--- config.mk ---
export PLATFORM = asap7
export DESIGN_NAME = imem_loader_flat
export DESIGN_NICKNAME = d
export VERILOG_FILES = /design/src/rtl/imem_loader_if.sv /design/src/rtl/imem_loader.sv /design/src/flat_wrapper.sv
export SDC_FILE = /design/constraint.sdc
export NUM_CORES = 1
export LEC_CHECK = 0
export BUFFER_PORTS_ARGS = -buffer_cell BUFx2_ASAP7_75t_R
export CORE_MARGIN = 3
export CORE_UTILIZATION = 30
export CORNER = BC
export DETAILED_ROUTE_END_ITERATION = 12
export GPL_ROUTABILITY_DRIVEN = 1
export GPL_TIMING_DRIVEN = 0
export SETUP_SLACK_MARGIN = 40.0
export SLEW_MARGIN = 40
export SYNTH_ARGS = -nofsm -noshare
export SYNTH_HDL_FRONTEND = slang
export SYNTH_SLANG_ARGS = --single-unit
--- constraint.sdc ---
# times in ps, capacitances in fF
create_clock -name clk -period 240 [get_ports clk]
set_input_delay 60 -clock clk [delete_from_list [all_inputs] [get_ports clk]]
set_output_delay 60 -clock clk [all_outputs]
set_load 1 [all_outputs]
--- src/rtl/imem_loader_if.sv ---
// Signal bundle between the instruction-memory loader and its surroundings:
// framed byte stream in, memory write/read port out, session status out.
interface imem_loader_if #(
   parameter int ADDR_W = 8,
   parameter int DATA_W = 8
);
   logic              load_req;
   logic              in_valid;
   logic [DATA_W-1:0] in_data;
   logic              in_ready;
   logic              mem_we;
   logic [ADDR_W-1:0] mem_addr;
   logic [DATA_W-1:0] mem_wdata;
   logic [DATA_W-1:0] mem_rdata;
   logic              cpu_hold;
   logic              done;
   logic              err;
   logic [1:0]        err_code;

   modport master (
      input  load_req, in_valid, in_data, mem_rdata,
      output in_ready, mem_we, mem_addr, mem_wdata, cpu_hold, done, err, err_code
   );

   modport slave (
      output load_req, in_valid, in_data, mem_rdata,
      input  in_ready, mem_we, mem_addr, mem_wdata, cpu_hold, done, err, err_code
   );
endinterface

--- src/rtl/imem_loader.sv ---
// Loads a LEN/data/CSUM framed byte stream into instruction memory, read-verifying
// every byte after it is written, and holds the CPU for the whole session.
module imem_loader #(
   parameter int                ADDR_W    = 8,
   parameter int                DATA_W    = 8,
   parameter logic [ADDR_W-1:0] BASE_ADDR = '0
) (
   input  logic          clk,
   input  logic          reset,
   imem_loader_if.master bus
);
   localparam int               CNT_W    = ADDR_W + 1;
   localparam logic [CNT_W-1:0] FULL_CNT = {1'b1, {ADDR_W{1'b0}}};
   localparam logic [CNT_W-1:0] LAST_CNT = CNT_W'(1);

   typedef enum logic [2:0] {
      S_IDLE, S_LEN, S_DATA, S_WRITE, S_VERIFY, S_CSUM, S_DONE
   } state_e;

   typedef enum logic [1:0] {
      ERR_NONE   = 2'b00,
      ERR_CSUM   = 2'b01,
      ERR_VERIFY = 2'b10
   } err_code_e;

   state_e            state_q, state_d;
   logic [CNT_W-1:0]  cnt_q, cnt_d;
   logic [ADDR_W-1:0] addr_q, addr_d;
   logic [DATA_W-1:0] sum_q, sum_d;
   logic [DATA_W-1:0] byte_q, byte_d;
   logic              err_q, err_d;
   err_code_e         err_code_q, err_code_d;
   logic              in_ready_q, in_ready_d;
   logic              mem_we_q, mem_we_d;
   logic              cpu_hold_q, cpu_hold_d;
   logic              done_q, done_d;

   logic              xfer;
   logic [DATA_W-1:0] csum_total;
   logic [CNT_W-1:0]  len_cnt;

   assign xfer       = bus.in_valid & in_ready_q;
   assign csum_total = sum_q + bus.in_data;
   // A LEN byte of zero means a full memory image.
   assign len_cnt    = (bus.in_data == '0) ? FULL_CNT : CNT_W'(bus.in_data);

   always_comb begin
      // NOTE: every _d gets a default first so no branch can leave one unassigned and infer a latch.
      state_d    = state_q;
      cnt_d      = cnt_q;
      addr_d     = addr_q;
      sum_d      = sum_q;
      byte_d     = byte_q;
      err_d      = err_q;
      err_code_d = err_code_q;

      unique case (state_q)
         S_IDLE: begin
            if (bus.load_req) begin
               state_d    = S_LEN;
               err_d      = 1'b0;
               err_code_d = ERR_NONE;
            end
         end
         S_LEN: begin
            if (xfer) begin
               cnt_d   = len_cnt;
               addr_d  = BASE_ADDR;
               sum_d   = '0;
               state_d = S_DATA;
            end
         end
         S_DATA: begin
            if (xfer) begin
               byte_d  = bus.in_data;
               sum_d   = sum_q + bus.in_data;
               state_d = S_WRITE;
            end
         end
         S_WRITE: state_d = S_VERIFY;
         S_VERIFY: begin
            if (bus.mem_rdata != byte_q) begin
               err_d      = 1'b1;
               err_code_d = ERR_VERIFY;
               state_d    = S_DONE;
            end else begin
               addr_d  = addr_q + 1'b1;
               cnt_d   = cnt_q - 1'b1;
               state_d = (cnt_q == LAST_CNT) ? S_CSUM : S_DATA;
            end
         end
         S_CSUM: begin
            if (xfer) begin
               if (csum_total != '0) begin
                  err_d      = 1'b1;
                  err_code_d = ERR_CSUM;
               end
               state_d = S_DONE;
            end
         end
         S_DONE:  state_d = S_IDLE;
         default: state_d = S_IDLE;
      endcase

      // Outputs are decoded from the next state so they register alongside it.
      in_ready_d = (state_d == S_LEN) || (state_d == S_DATA) || (state_d == S_CSUM);
      mem_we_d   = (state_d == S_WRITE);
      cpu_hold_d = (state_d != S_IDLE);
      done_d     = (state_d == S_DONE);
   end

   always_ff @(posedge clk) begin
      if (reset) begin
         state_q    <= S_IDLE;
         cnt_q      <= '0;
         addr_q     <= '0;
         sum_q      <= '0;
         byte_q     <= '0;
         err_q      <= 1'b0;
         err_code_q <= ERR_NONE;
         in_ready_q <= 1'b0;
         mem_we_q   <= 1'b0;
         cpu_hold_q <= 1'b0;
         done_q     <= 1'b0;
      end else begin
         // NOTE: state registers use non-blocking assignments so every flop samples pre-edge values.
         state_q    <= state_d;
         cnt_q      <= cnt_d;
         addr_q     <= addr_d;
         sum_q      <= sum_d;
         byte_q     <= byte_d;
         err_q      <= err_d;
         err_code_q <= err_code_d;
         in_ready_q <= in_ready_d;
         mem_we_q   <= mem_we_d;
         cpu_hold_q <= cpu_hold_d;
         done_q     <= done_d;
      end
   end

   // Address and write data come straight from the working registers.
   assign bus.in_ready  = in_ready_q;
   assign bus.mem_we    = mem_we_q;
   assign bus.mem_addr  = addr_q;
   assign bus.mem_wdata = byte_q;
   assign bus.cpu_hold  = cpu_hold_q;
   assign bus.done      = done_q;
   assign bus.err       = err_q;
   assign bus.err_code  = err_code_q;
endmodule
--- src/flat_wrapper.sv ---
// flat-port wrapper written by rule: the top's interface ports become plain ports
module imem_loader_flat 
#(
   parameter int                ADDR_W    = 8,
   parameter int                DATA_W    = 8,
   parameter logic [ADDR_W-1:0] BASE_ADDR = '0
)
  (clk, reset, bus_load_req, bus_in_valid, bus_in_data, bus_mem_rdata, bus_in_ready, bus_mem_we, bus_mem_addr, bus_mem_wdata, bus_cpu_hold, bus_done, bus_err, bus_err_code);
  imem_loader_if #(.ADDR_W(ADDR_W), .DATA_W(DATA_W)) bus_i ();
  input  logic clk;
  input  logic reset;
  input wire logic [$bits(bus_i.load_req)-1:0] bus_load_req;
  input wire logic [$bits(bus_i.in_valid)-1:0] bus_in_valid;
  input wire logic [$bits(bus_i.in_data)-1:0] bus_in_data;
  input wire logic [$bits(bus_i.mem_rdata)-1:0] bus_mem_rdata;
  output wire logic [$bits(bus_i.in_ready)-1:0] bus_in_ready;
  output wire logic [$bits(bus_i.mem_we)-1:0] bus_mem_we;
  output wire logic [$bits(bus_i.mem_addr)-1:0] bus_mem_addr;
  output wire logic [$bits(bus_i.mem_wdata)-1:0] bus_mem_wdata;
  output wire logic [$bits(bus_i.cpu_hold)-1:0] bus_cpu_hold;
  output wire logic [$bits(bus_i.done)-1:0] bus_done;
  output wire logic [$bits(bus_i.err)-1:0] bus_err;
  output wire logic [$bits(bus_i.err_code)-1:0] bus_err_code;
  assign bus_i.load_req = bus_load_req;
  assign bus_i.in_valid = bus_in_valid;
  assign bus_i.in_data = bus_in_data;
  assign bus_i.mem_rdata = bus_mem_rdata;
  assign bus_in_ready = bus_i.in_ready;
  assign bus_mem_we = bus_i.mem_we;
  assign bus_mem_addr = bus_i.mem_addr;
  assign bus_mem_wdata = bus_i.mem_wdata;
  assign bus_cpu_hold = bus_i.cpu_hold;
  assign bus_done = bus_i.done;
  assign bus_err = bus_i.err;
  assign bus_err_code = bus_i.err_code;
  imem_loader #(.ADDR_W(ADDR_W), .DATA_W(DATA_W), .BASE_ADDR(BASE_ADDR)) u_core (.clk(clk), .reset(reset), .bus(bus_i));
endmodule
Word level (Yosys, flattened, before mapping)

Cells that the tools add are included.

Flip-flop bits (word level): 43
Input port bits: 20
Output and inout bits: 23
Word-level logic and storage cells: 73

Add/sub/neg operators: 3
Eq/ne operators: 19
Muxes and demuxes: 26
Bitwise gates (word level): 1
Reduce and logical (&&, ||, !) cells: 13

Operators with widths:

| cell                | number |
|---|---|
| $pmux 8 s2          | 2 |
| $mux 9              | 3 |
| $mux 8              | 3 |
| $mux 3              | 6 |
| $pmux 3 s6          | 1 |
| $pmux 9 s2          | 1 |
| $eq 3x2->1 const B  | 4 |
| $eq 3x3->1 const B  | 4 |
| $ne 2x1->1 const B  | 5 |
| $eq 9x1->1 const B  | 1 |
| $sub 9x1->9 const B | 1 |
| $add 8x1->8 const B | 1 |
| $add 8x8->8         | 1 |
| $logic_not 8->1     | 1 |
| $mux 2              | 4 |
| $ne 8x8->1          | 1 |
| $reduce_bool 8->1   | 1 |
| $eq 3x1->1 const B  | 2 |
| $pmux 2 s3          | 1 |
| $reduce_and 3->1    | 2 |
| $reduce_bool 3->1   | 2 |
| $reduce_and 5->1    | 1 |
| $mux 1              | 4 |
| $ne 2x2->1 const B  | 2 |
| 6 further kinds     | 8 |

Longest topological paths before layout

Gate-level depths: netlist (run 1).

Depth after elaboration: 7
Mapped depth: 10
Mapped depth without buffers: 10

Worst setup path before layout (run 1)

OpenSTA, ideal clock, no wires.

Path type: input-to-reg
Start: in bus_in_data[0]
End: reg u_core.err_code_q[0], in the netlist u_core.bus.err_code[0]
Library setup time: 15.1 ps
Arrival time: 242.6 ps
Data required time: 224.9 ps
Path slack: -17.8 ps
Stages: 9
Buffers on the path: 0
Cell sequence: AND2x2 -> FAx1 -> INVx1 -> MAJx2 -> OAI21x1 -> XOR2x2 -> AND4x1 -> AND5x1 -> AO211x2

Longest elaborated chain between the ends: 4

RTL lines:

| item                       | RTL line           | RTL |
|---|---|---|
| start: declaration         | flat_wrapper.sv:14 | `input wire logic [$bits(bus_i.in_data)-1:0] bus_in_data;` |
| $add 8x8->8                | imem_loader.sv:43  | `assign csum_total = sum_q + bus.in_data;` |
| $reduce_bool 8->1          | imem_loader.sv:94  | `if (csum_total != '0) begin` |
| $ne 2x1->1 (no line)       | --                 |  |
| $reduce_and 5->1 (no line) | --                 |  |
| end signal: assignment     | imem_loader.sv:133 | `err_code_q <= err_code_d;` |
| end: declaration           | imem_loader.sv:32  | `err_code_e err_code_q, err_code_d;` |

No other way between the ends.
A chain may end at the register's enable or synchronous reset.

Final worst setup path (run 1)

Start: reg u_core.sum_q[0]
End: reg u_core.err_code_q[0], in the netlist u_core.bus.err_code[0]

Longest elaborated chain between the ends: 4

RTL lines:

| item                       | RTL line           | RTL |
|---|---|---|
| start: declaration         | imem_loader.sv:29  | `logic [DATA_W-1:0] sum_q, sum_d;` |
| start signal: assignment   | imem_loader.sv:130 | `sum_q <= sum_d;` |
| $add 8x8->8                | imem_loader.sv:43  |  |
| $reduce_bool 8->1          | imem_loader.sv:94  |  |
| $ne 2x1->1 (no line)       | --                 |  |
| $reduce_and 5->1 (no line) | --                 |  |

No other way between the ends.

==> metrics, run 1 <==
floorplan die area=about 320 µm²; core area=roughly 130 µm²; std cell rows=42; violations in the final reports=setup timing; adder and majority gate portion of the synthesized area=1.12%; leading area contributor after synthesis=DFFHQNx1; sequential element share of the synthesized area=30.1%; CP Depth=10; power density over the cells=12700 mW/mm²; result of the run=finished with violations; I/O pin count=43; filler cell count=~650; proportion of total power due to net switching=25.4%; first-pass iteration count of the detailed router=3; Hold Crit Start=u_core.sum_q[7]$_SDFFE_PP0P_; most frequently used cell type in the post-synthesis netlist=INVx1; top cells by area in the synthesized netlist=DFFHQNx1 30%, AND2x2 5.3%, XOR2x2 5.0%; routed via count divided by cell count=6.53; synthesis-to-layout area growth=22.4%; post-route clock period utilization=101%; total placed instance area=47.1 µm²; ANT nets after route=0; detailed-placement wirelength estimate=756 µm; area fraction in compound gates after synthesis=25.3%; net count after synthesis=between 300 and 400; synthesized instance count=335; fraction of final layout cells with drive strength greater than 1=a little under half; max-capacitance violation count=0; grt total ovfl=0; unrepaired setup endpoints after global routing=true; sequential share of power=44.1%; Int Pwr=between 0.4 and 0.5 mW; Max IR drop VDD=4.60 mV; flop2flop setup slack=-2 ps; quantity of I/O buffers inserted on ports=38; total number of nets in the final design=roughly 420; per-cell routed wire length=just under 2 µm; main flop type after synthesis=DFFHQNx1; Hold WC Path Type=reg2reg; hold path endpoint=u_core.sum_q[7]$_SDFFE_PP0P_; final design instance area without fill=roughly 51 µm²; number of hold violations in the final report=0; critical path's most frequent cell=INVx1; critical path endpoint category=flop; CP arrival=280 ps; chip width=17.8 µm; maximum net fanout on the critical path=4; Worst setup SP type=flop; effective utilization at floorplan=31.3%; launch point of the worst reg-to-reg path=u_core.sum_q[0]$_SDFFE_PP0P_; total global routing track utilization=3.63%; min setup slack post-route=-1.94 ps; Routed WL=964 µm; pin count of the biggest net entering global routing=14; clock transition at the registers of the reported paths=around 20 ps; Max Buffers Root-to-Sink=2; Synth Register Bits=43; setup violation total in the final timing report=1; Synth top area share=approximately 30%; stage delay of the slowest cell on the critical path=41 ps; vias in the first global route=2878; Async SR Flop Fraction=0%; Worst Reg2Reg Path Length in Cells=10; leading post-synthesis cells by instance count=45 x INVx1, 43 x DFFHQNx1, 25 x AND2x2, 20 x AO21x1, 18 x NAND2x1; count of different cell masters after synthesis=40; first-pass GRT wire length=1480 µm; Diodes inserted=0; clock buffer count from CTS=5; clock power share=about 36%; relative slew slack=83.5%; final critical-path required period=approximately 240 ps; simple logic cell fraction of the synthesized area=25.2%; Max Clock Skew=3.11 ps; fraction of synthesized cell area in xor and xnor cells=9.77%; Worst setup startpoint=u_core.sum_q[0]$_SDFFE_PP0P_; critical path, cell by cell=INVx1, AND2x4, FAx1, INVx1, MAJx2, OAI21x1, XOR2x2, AND4x2, AND5x1, AO211x2; Top Family by Delay on Critical Path=simple AND/OR/NAND/NOR gates; Critical-path top delay cell=DFFHQNx1; TritonCTS clock tree=done; Worst Path Buf+Inv=2; die span in y=17.8 µm; Gate power share=20.1%; weighted congestion reported at the end of routability-driven placement=0.540; Setup Crit Path Kind=reg2reg; data required time at the worst endpoint=around 280 ps; clock insertion delay at the later pin of the skew report=43 ps; largest family of logic cells by synthesized area=compound AO/OA/AOI/OAI gates; tightest hold margin=38.4 ps; Initial DRC Count=88; Hold Path Stages=1; achievable clock frequency=4.13 GHz; switching pwr=0.165 mW; Cell Area, Synth=41.6 µm²; CTS H-tree lvls=2; root buffer selected by CTS=BUFx4; leakage power=36.3 nW; pins over their slew limit=0; transition time of the tightest slew-check pin=52.7 ps; RR Endpoint=u_core.bus.err_code[0]$_SDFFE_PP0P_; DRC violation count after routing=0; total clock sinks=43; mean post-synth cell area=approximately 0.12 µm²; via total after detailed routing=3165; Yosys warning total=1
-- power groups by stage --
stage / sequential [mW] / combinational, mW / clock (mW)
floorplan: 0.297 / 0.0944 / 0
global placement: 0.298 / 0.116 / 0
detailed placement: 0.298 / 0.117 / 0
CTS: 0.286 / 0.122 / 0.236
global route: 0.287 / 0.136 / 0.245
finish: 0.286 / 0.130 / 0.233
-- routing by layer --
metal | GRT usage, % | routed length [µm] | up-vias
M7 | 0 | 0 | -
M6 | 0 | 0 | 0
M5 | 1.61 | 48 | 0
M4 | 1.11 | 72 | 25
M3 | 6.67 | 438 | 148
M2 | 8.30 | 405 | 1722
M1 | - | - | 1270
-- stage by stage --
step	total power, mW	setup TNS [ps]	cells	setup slack (ps)	utilization (%)
detailed placement	0.415	-124	457	-46.5	35.5
finish	0.649	-1.94	485	-1.94	38.4
CTS	0.644	0	472	0.114	37.1
floorplan	0.391	-22.8	335	-14.0	-
global route	0.668	-7.27	485	-7.27	38.4
global placement	0.414	-123	457	-45.5	35.5
-- cells by family after synthesis --
group,count (synthesis)
buf+inv,63
fa+ha+maj,3
compound gates,89
simple gates,112
xor+xnor,25
flops,43
-- state kept, by name, indices dropped and copies added, names as in the netlist --
name,flops
u_core.bus.cpu_hold,1
u_core.bus.done,1
u_core.bus.err,1
u_core.bus.err_code,2
u_core.bus.in_ready,1
u_core.bus.mem_addr,8
u_core.bus.mem_wdata,8
u_core.bus.mem_we,1
u_core.cnt_q,9
u_core.state_q,3
u_core.sum_q,8
-- timing repair --
action                     4_1_cts  5_1_grt
setup buffers                    6       13
pin swaps                       10       15
hold buffers                     0        0
gates resized for setup         10       13
gates cloned                     1        0
setup endpoints to repair       21       23
-- worst max path at each step --
stage                                               end  slack, ps
finish              u_core.bus.err_code[0]$_SDFFE_PP0P_         -2
global route        u_core.bus.err_code[0]$_SDFFE_PP0P_         -7
CTS                 u_core.bus.err_code[0]$_SDFFE_PP0P_        0.1
detailed placement  u_core.bus.err_code[0]$_SDFFE_PP0P_        -47
global placement    u_core.bus.err_code[0]$_SDFFE_PP0P_        -45
floorplan           u_core.bus.err_code[0]$_SDFFE_PP0P_        -14
-- cells in the final DEF, fill, tap and decap left out, types with 9 or more instances in the layout --
cell,instances
AND3x1,9
AO21x1,18
BUFx2,47
NOR2x1,10
XOR2x2,13
OR2x2,11
AOI21x1,10
OAI21x1,15
OA211x2,11
AND2x2,20
INVx1,41
BUFx6f,11
BUFx3,17
DFFHQNx1,42
NAND2x1,17
OR3x1,12
-- final cells by class --
class | instances | area, µm² | area share [%]
plain buffers | 17 | 1.81 | 3.55
repair buffers | 58 | 4.75 | 9.32
inverters | 46 | 2.08 | 4.09
clock buffers | 8 | 1.25 | 2.46
flip-flops and latches | 43 | 12.6 | 24.6
well taps | 84 | 2.45 | 4.81
multi-input cells | 229 | 26.1 | 51.1
Note: power is estimated with default switching activity, not from simulation.
==> run 2, diff against run 1 <==
--- a/config.mk
+++ b/config.mk
@@ -7,11 +7,13 @@
 export LEC_CHECK = 0
 export BUFFER_PORTS_ARGS = -buffer_cell BUFx2_ASAP7_75t_R
 export CORE_MARGIN = 3
-export CORE_UTILIZATION = 30
+export CORE_UTILIZATION = 53
 export CORNER = BC
 export DETAILED_ROUTE_END_ITERATION = 12
 export GPL_ROUTABILITY_DRIVEN = 1
 export GPL_TIMING_DRIVEN = 0
+export PLACE_DENSITY = 0.79
+export RECOVER_POWER = 50
 export SETUP_SLACK_MARGIN = 40.0
 export SLEW_MARGIN = 40
 export SYNTH_ARGS = -nofsm -noshare
==> metrics, run 2 (synthesis gave the netlist of run 1 again) <==
ANT nets after route=0; clock power share=37.6%; core area=73.7 µm²; Setup Crit Path Kind=reg2reg; first-pass iteration count of the detailed router=4; total global routing track utilization=4.98%; DRT M2 WL=355 µm; first-pass GRT wire length=1460 µm; DRC violation count after routing=0; Max IR drop VDD=4.27 mV; Gate power share=19.3%; detailed-placement wirelength estimate=around 700 µm; max-capacitance violation count=0; clock transition at the registers of the reported paths=~35 ps; M4 WL post-DR=89 µm; chip width=around 15 µm; fraction of final layout cells with drive strength greater than 1=between 40% and 50%; vias in the first global route=2930; Int Pwr=0.488 mW; share of the core filled with cells in the final layout=68.8%; Hold WC Path Type=reg2reg; routed via count divided by cell count=~7.0; number of hold violations in the final report=0; I/O pin count=43; violations in the final reports=setup timing; power density over the cells=13100 mW/mm²; min setup slack post-route=-4.50 ps; worst setup slack before clock tree synthesis=-46.6 ps; achievable clock frequency=4.09 GHz; Max Buffers Root-to-Sink=2; Routed WL=just over 900 µm; data required time at the worst endpoint=276 ps; tightest hold margin=39.4 ps; critical path endpoint category=flop; total number of nets in the final design=424; clock insertion delay at the later pin of the skew report=44 ps; synthesis-to-layout area growth=21.6%; weighted congestion reported at the end of routability-driven placement=0.574; Initial DRC Count=87; Largest Register=u_core.cnt_q; switching pwr=0.177 mW; via total after detailed routing=3242; floorplan die area=221 µm²; max FFs per register=9; Diodes inserted=0; std cell rows=31; Total Power Consumption=0.665 mW; commonest cells after routing, fill and taps aside=52 x BUFx2, 42 x DFFHQNx1, 41 x INVx1; CTS H-tree lvls=2; M3 wire length=455 µm; post-route clock period utilization=102%; TritonCTS clock tree=done; CTS Hold Bufs=0; sequential share of power=between 40% and 50%; transition time of the tightest slew-check pin=50.7 ps; CP arrival=280 ps; root buffer selected by CTS=BUFx2; quantity of I/O buffers inserted on ports=38; final critical-path required period=244 ps; per-cell routed wire length=1.99 µm; pin count of the biggest net entering global routing=16; proportion of total power due to net switching=26.6%; die span in y=roughly 15 µm; grt total ovfl=0; unrepaired setup endpoints after global routing=true; maximum net fanout on the critical path=4; result of the run=finished with violations; most common cell after layout, fill and taps aside=BUFx2; relative slew slack=84.1%; pins over their slew limit=0; setup violation total in the final timing report=1; total clock sinks=between 40 and 50; clock buffer count from CTS=5; leakage power=37.1 nW; Max Clock Skew=4.82 ps; Worst setup SP type=flop; effective utilization at floorplan=56.5%
-- run 2: path summary, 6_finish.rpt --
path,startpoint,depth (start not counted),endpoint,slack [ps]
max,u_core.sum_q[0]$_SDFFE_PP0P_,10,u_core.bus.err_code[0]$_SDFFE_PP0P_,-4
max reg2reg,u_core.sum_q[0]$_SDFFE_PP0P_,10,u_core.bus.err_code[0]$_SDFFE_PP0P_,-4
min reg2reg,u_core.sum_q[7]$_SDFFE_PP0P_,1,u_core.sum_q[7]$_SDFFE_PP0P_,39
min,u_core.sum_q[7]$_SDFFE_PP0P_,1,u_core.sum_q[7]$_SDFFE_PP0P_,39
-- run 2: per-stage QoR --
stage	instance area, µm²	cells	setup TNS [ps]
after global routing	50.7	466	-15.4
after CTS	49.7	458	-3.36
final	50.7	466	-4.50
after detailed placement	46.5	435	-121
after global placement	46.5	435	-115
after floorplan	41.9	335	-22.8
-- run 2: area by class of cell --
class	instances	area (µm²)
Tap cell	62	1.81
Clock inverter	1	0.117
Sequential cell	43	12.6
Multi-Input combinational cell	229	26.1
Buffer	17	1.78
Fill cell	408	23.0
Inverter	46	2.08
Timing Repair Buffer	61	4.94
Clock buffer	7	1.24
-- run 2: per-layer routing --
layer  vias up  track usage [%]  share of wire [%]
M1        1273                -                  -
M2        1762             11.2                 38
M3         178             9.86                 49
M4          29             1.73                9.6
M5           0             1.24                2.8
M6           0                0                  0
M7           -                0                  0
-- run 2: power by group through the flow --
stage	Sequential (mW)	Clock, mW	Combinational (mW)
floorplan	0.297	0	0.0944
global placement	0.298	0	0.116
detailed placement	0.298	0	0.116
CTS	0.286	0.250	0.126
global route	0.287	0.258	0.134
finish	0.287	0.250	0.129
-- run 2: what timing repair did --
item,4_1_cts,5_1_grt
setup endpoints to repair,23,23
gates resized for setup,16,12
gates cloned,1,0
setup buffers,14,8
pin swaps,17,13
-- run 2: critical path, stage by stage, from the launching register on --
cell	delay, ps
DFFHQNx1	45
INVx1	11
AND2x4	16
FAx1	19
INVx1	11
MAJx2	23
OAI21x1	12
XOR2x2	26
AND4x2	28
AND5x1	29
AO211x2	18
